## src/rtl/serial_adder_pkg.sv

```systemverilog
// rtl/serial_adder_pkg.sv - shared FSM state type and width default for the serial adder
package serial_adder_pkg;

    localparam int WIDTH_DEFAULT = 8;

    typedef enum logic [1:0] {
        IDLE = 2'd0,
        RUN  = 2'd1,
        DONE = 2'd2
    } state_t;

endpackage

```

## src/rtl/fa_cell.sv

```systemverilog
// rtl/fa_cell.sv - single-bit full adder shared by every bit position of the serial adder
module fa_cell (
    input  logic a,
    input  logic b,
    input  logic ci,
    output logic s,
    output logic co
);

    assign s  = a ^ b ^ ci;
    assign co = (a & b) | (a & ci) | (b & ci);

endmodule

```

## src/rtl/serial_adder_ctrl.sv

```systemverilog
// rtl/serial_adder_ctrl.sv - bit-serial LSB-first adder with valid/ready handshakes; SERIAL_ADDER_SUB_EN adds a subtract port
module serial_adder_ctrl
    import serial_adder_pkg::*;
#(
    parameter int WIDTH = WIDTH_DEFAULT
) (
    input  logic             clk,
    input  logic             rst,
    input  logic             start_valid,
    output logic             start_ready,
    input  logic [WIDTH-1:0] op_a,
    input  logic [WIDTH-1:0] op_b,
    input  logic             cin,
`ifdef SERIAL_ADDER_SUB_EN
    input  logic             sub,
`endif
    output logic             res_valid,
    input  logic             res_ready,
    output logic [WIDTH-1:0] sum,
    output logic             cout,
    output logic             busy
);

    localparam int CW = $clog2(WIDTH) + 1;
    localparam logic [CW-1:0] LAST_BIT = CW'(WIDTH - 1);

    state_t           state_q;
    state_t           state_d;
    logic [WIDTH-1:0] a_q;
    logic [WIDTH-1:0] b_q;
    logic [WIDTH-1:0] sum_q;
    logic             carry_q;
    logic             cout_q;
    logic [CW-1:0]    cnt_q;
    logic             fa_s;
    logic             fa_co;
    logic             sub_eff;
    logic             last_bit;

`ifdef SERIAL_ADDER_SUB_EN
    assign sub_eff = sub;
`else
    assign sub_eff = 1'b0;
`endif

    assign last_bit = (cnt_q == LAST_BIT);

    fa_cell u_fa (
        .a  (a_q[0]),
        .b  (b_q[0]),
        .ci (carry_q),
        .s  (fa_s),
        .co (fa_co)
    );

    always_ff @(posedge clk or posedge rst) begin
        if (rst) begin
            state_q <= IDLE;
        end else begin
            state_q <= state_d;
        end
    end

    always_comb begin
        state_d     = state_q;
        start_ready = 1'b0;
        res_valid   = 1'b0;
        busy        = 1'b0;
        case (state_q)
            IDLE: begin
                start_ready = ~rst;
                if (start_valid) begin
                    state_d = RUN;
                end
            end
            RUN: begin
                busy = 1'b1;
                if (last_bit) begin
                    state_d = DONE;
                end
            end
            DONE: begin
                busy      = 1'b1;
                res_valid = 1'b1;
                if (res_ready) begin
                    state_d = IDLE;
                end
            end
            default: state_d = IDLE;
        endcase
    end

    // Subtraction is a + ~b + 1; the forced carry replaces cin.
    always_ff @(posedge clk or posedge rst) begin
        if (rst) begin
            a_q     <= '0;
            b_q     <= '0;
            sum_q   <= '0;
            carry_q <= 1'b0;
            cout_q  <= 1'b0;
            cnt_q   <= '0;
        end else begin
            case (state_q)
                IDLE: begin
                    if (start_valid) begin
                        a_q     <= op_a;
                        b_q     <= op_b ^ {WIDTH{sub_eff}};
                        carry_q <= sub_eff | cin;
                        cnt_q   <= '0;
                    end
                end
                RUN: begin
                    a_q     <= a_q >> 1;
                    b_q     <= b_q >> 1;
                    sum_q   <= {fa_s, sum_q[WIDTH-1:1]};
                    carry_q <= fa_co;
                    cnt_q   <= cnt_q + 1'b1;
                    if (last_bit) begin
                        cout_q <= fa_co;
                    end
                end
                default: ;
            endcase
        end
    end

    assign sum  = sum_q;
    assign cout = cout_q;

endmodule

```

## config.mk

```make
export PLATFORM = asap7
export DESIGN_NAME = serial_adder_ctrl
export DESIGN_NICKNAME = d
export VERILOG_FILES = /design/src/rtl/serial_adder_pkg.sv /design/src/rtl/fa_cell.sv /design/src/rtl/serial_adder_ctrl.sv
export SDC_FILE = /design/constraint.sdc
export NUM_CORES = 1
export LEC_CHECK = 0
export BUFFER_PORTS_ARGS = -buffer_cell BUFx4_ASAP7_75t_R
export CAP_MARGIN = 40
export CELL_PAD_IN_SITES_DETAIL_PLACEMENT = 0
export CELL_PAD_IN_SITES_GLOBAL_PLACEMENT = 1
export CORE_MARGIN = 2
export CORE_UTILIZATION = 40
export CORNER = BC
export CTS_BUF_LIST = BUFx4_ASAP7_75t_R BUFx8_ASAP7_75t_R
export DETAILED_ROUTE_END_ITERATION = 8
export PLACE_DENSITY = 0.85
export SETUP_SLACK_MARGIN = 50.0
export SLEW_MARGIN = 25
export SYNTH_ARGS = -nofsm -noshare
export SYNTH_HDL_FRONTEND = slang
export SYNTH_HIERARCHICAL = 1
export SYNTH_MINIMUM_KEEP_SIZE = 0
export SYNTH_SLANG_ARGS = --single-unit
```

## constraint.sdc

```tcl
# times in ps, capacitances in fF
create_clock -name clk -period 310 [get_ports clk]
set_clock_uncertainty 5 [all_clocks]
set_input_delay 62 -clock clk [delete_from_list [all_inputs] [get_ports clk]]
set_output_delay 62 -clock clk [all_outputs]
set_load 0.5 [all_outputs]
```

==> metrics.md <==
| Metric | Value |
|---|---|
| GRT Resource Usage Total | `0.0444` |
| Worst reg-to-reg path cell count | `6` |
| Yosys cell types | `25` |
| Final design area excluding fillers | `approximately 31 um^2` |
| Required @ worst endpoint | `243 ps` |
| Sum of M3 wire segment lengths after detailed routing | `roughly 210 um` |
| CTS clock-pin slew for the worst setup and hold paths | `around 15 ps` |
| MaxCap Viol Count | `0` |
| Rows | `28` |
| FF-to-FF setup slack | `~110 ps` |
| Number of buffers added by the clock tree synthesis step | `5` |
| Initial DRT Pass Iterations | `3` |
| Slew of the pin with the lowest slew margin | `70.0 ps` |
| RSZ-0062 raised after global routing | `false` |
| DIE AREA | `about 140 um^2` |
| Slowest CP cell | `DFFASRHQNx1` |
| Number of sinks on the clock net | `32` |
| Delay of the slowest cell on the worst path | `between 40 and 50 ps` |
| Number of buffers inserted for hold repair after clock tree synthesis | `0` |
| Placed Cells incl. Taps | `288` |
| Post-detailed-placement cell area | `30.4 um^2` |
| LEAKAGE | `approximately 15 nW` |
| Final setup TNS | `0 ps` |
| Placer congestion estimate | `about 0.52` |
| Leading cell types in the layout, fill and taps excluded | `39 x BUFx4, 32 x DFFASRHQNx1, 32 x TIEHIx1, 30 x INVx1, 23 x OR3x1` |
| P&R area growth vs syn | `27.1%` |
| Pwr/cell area | `about 30000 nW/um^2` |
| Buffer type at the clock tree root | `BUFx4` |
| CTS H-tree depth | `2` |
| Type of the most critical hold path | `flop to flop` |
| Min cycle time layout | `approximately 250 ps` |
| Crit path launch | `state_q[0]` |
| Critical Path Start Type | `flop` |
| Sequential area share after synthesis | `0.491` |
| Die height | `roughly 12 um` |
| Worst setup path end | `busy` |
| Clock tree from TritonCTS | `built` |
| Number of failing hold endpoints at the final stage | `0` |
| Crit path DAT | `between 150 and 200 ps` |
| Detailed-routing wirelength on M2 | `202 um` |
| Count of warnings emitted by yosys | `33` |
| Detailed Route WL | `roughly 480 um` |
| Maximum buffer depth of the clock tree | `2` |
| Number of antenna cells inserted | `0` |
| Footprint of the multi-input gates | `between 10 and 15 um^2` |
| FMAX | `~4 GHz` |
| Final number of max-transition violations | `0` |
| Number of global-route vias before repair | `about 1700` |
| Fin cells | `around 300` |
| Amount of wire on M4 after detailed routing | `45 um` |
| Origin of the critical flop-to-flop path | `state_q[1]` |
| Mean number of vias per cell | `5.72` |
| Area of the mapped netlist | `24.7 um^2` |
| Count of port buffers added during placement | `32` |
| Crit. End Element | `output port` |
| Initial cell density of the core | `0.421` |
| Detailed Place HPWL | `around 360 um` |
| # DRC | `0` |
| Wire length of the first global-routing pass | `803 um` |
| Destination of the worst register-to-register timing path | `cnt_q[3]` |
| Fin Hold WS | `about 34 ps` |
| Critical path type | `flop to output port` |
| Final setup violation count | `0` |
| Leading cell type in the layout, fill and taps excluded | `BUFx4` |
| Die extent in x | `about 12 um` |
| FF+latch area | `roughly 12 um^2` |
| Share of post-route cells with drive strength above 1 | `0.357` |
| Largest fanout on the critical path | `29` |
| Period utilisation layout | `0.795` |
| Total vias in the final route | `~1700` |
| Worst vdd ir | `6.26 mV` |
| Source-to-sink clock delay at the later pin of the worst-skew pair | `between 40 and 50 ps` |
| Pin count of the biggest net entering global routing | `33` |
| Number of synthesized register bits | `32` |
| Core Footprint | `~59 um^2` |
| Fin util | `0.535` |
| Slew headroom | `0.781` |
| Uppermost routed layer | `M5` |
| Remaining antenna violation count after routing | `0` |
| Syn avg cell area | `0.141 um^2` |
| Post-synthesis instance total | `~180` |
| Final #Nets | `262` |
| Detail-routed net length per standard cell | `approximately 1.6 um` |
| IO Pins | `33` |
| Number of fillers in the final layout | `between 300 and 400` |
| Iteration-0 DRC count of the detailed router | `52` |
| Result of the run | `finished, final reports clean` |
| Overflow left after global routing | `0` |
| Critical-path cell list | `BUFx3 > AND2x2 > OR2x2 > BUFx4` |
worst min path at each step:
| stage | start | endpoint | slack, ps | cells past startpoint |
|---|---|---|---|---|
| final | a_q[5] | a_q[5] | 34 | 1 |
| after global routing | a_q[5] | a_q[5] | 35 | 1 |
| after CTS | a_q[5] | a_q[5] | 34 | 1 |
| after detailed placement | a_q[5] | a_q[5] | 34 | 1 |
| after global placement | a_q[5] | a_q[5] | 33 | 1 |
| after floorplan | a_q[4] | a_q[4] | 32 | 1 |
cells by family (layout without fill, tap and decap cells):
logic type	count (synthesis)	in the layout	synth area share
simple gates	42	42	0.155
fa+ha+maj	1	1	0.00825
compound gates	54	54	0.240
buf+inv	46	80	0.104
flops	32	32	0.491
other cells	1	32	0.00177
layout make-up:
class                           count  area share
Clock buffer                        8      0.0283
Inverter                           35      0.0524
Multi-Input combinational cell     97       0.319
Sequential cell                    32       0.386
Tap cell                           56      0.0519
Tie cell                           32      0.0445
Timing Repair Buffer               37       0.118
stage by stage:
stage	setup WS [ps]	total power, mW
final	63.5	0.943
after global routing	56.3	0.983
after CTS	55.9	0.948
after detailed placement	87.5	0.829
after global placement	89.0	0.824
after floorplan	84.2	0.753
worst max-delay path, delay by kind of cell (launching register included):
family,cells,cell delay (ps)
buf+inv,2,51
flops,1,46
simple gates,2,42
cell usage after synthesis:
cell type    instances  area [um^2]
BUFx2                8        0.583
OR3x4                1        0.131
OR4x2                1        0.117
OAI21x1              5        0.583
FAx1                 1        0.204
OA21x2              15         1.53
OA211x2             15         1.75
AND2x2               3        0.262
BUFx4f               1        0.117
BUFx3                1       0.0875
AND3x1               4        0.350
OR4x1                1        0.102
DFFASRHQNx1         32         12.1
NAND3x1              1        0.160
NAND2x1              5        0.437
INVx2                2        0.117
OR3x1               23         2.01
OR2x2                1       0.0875
INVx3                3        0.219
INVx1               30         1.31
NOR2x1               2        0.175
TIEHIx1              1       0.0437
AOI21x1             14         1.63
AO21x1               5        0.437
BUFx6f               1        0.146
sequential cells by signal, indices dropped and copies added, names as in the netlist:
name	cells
a_q	8
b_q	8
sum	8
cnt_q	4
state_q	2
carry_q	1
cout	1
routing by layer:
layer  up-vias  GRT usage
M7           -          0
M6           0          0
M5           0     0.0140
M4          16     0.0234
M3          74     0.0803
M2         932      0.101
M1         676          -
power by group:
group	switching, mW	total (mW)	internal [mW]
clock	0.0508	0.119	0.0681
sequential	0.0543	0.320	0.266
combinational	0.226	0.504	0.278
total	0.331	0.943	0.612
repair_timing:
action / CTS / global route
endpoints found under the hold margin: 0 / 0
gates resized for setup: 0 / 1
endpoints found under the setup margin: 1 / 1
setup buffers: 1 / 0
Power figures use the tool's default switching activity.
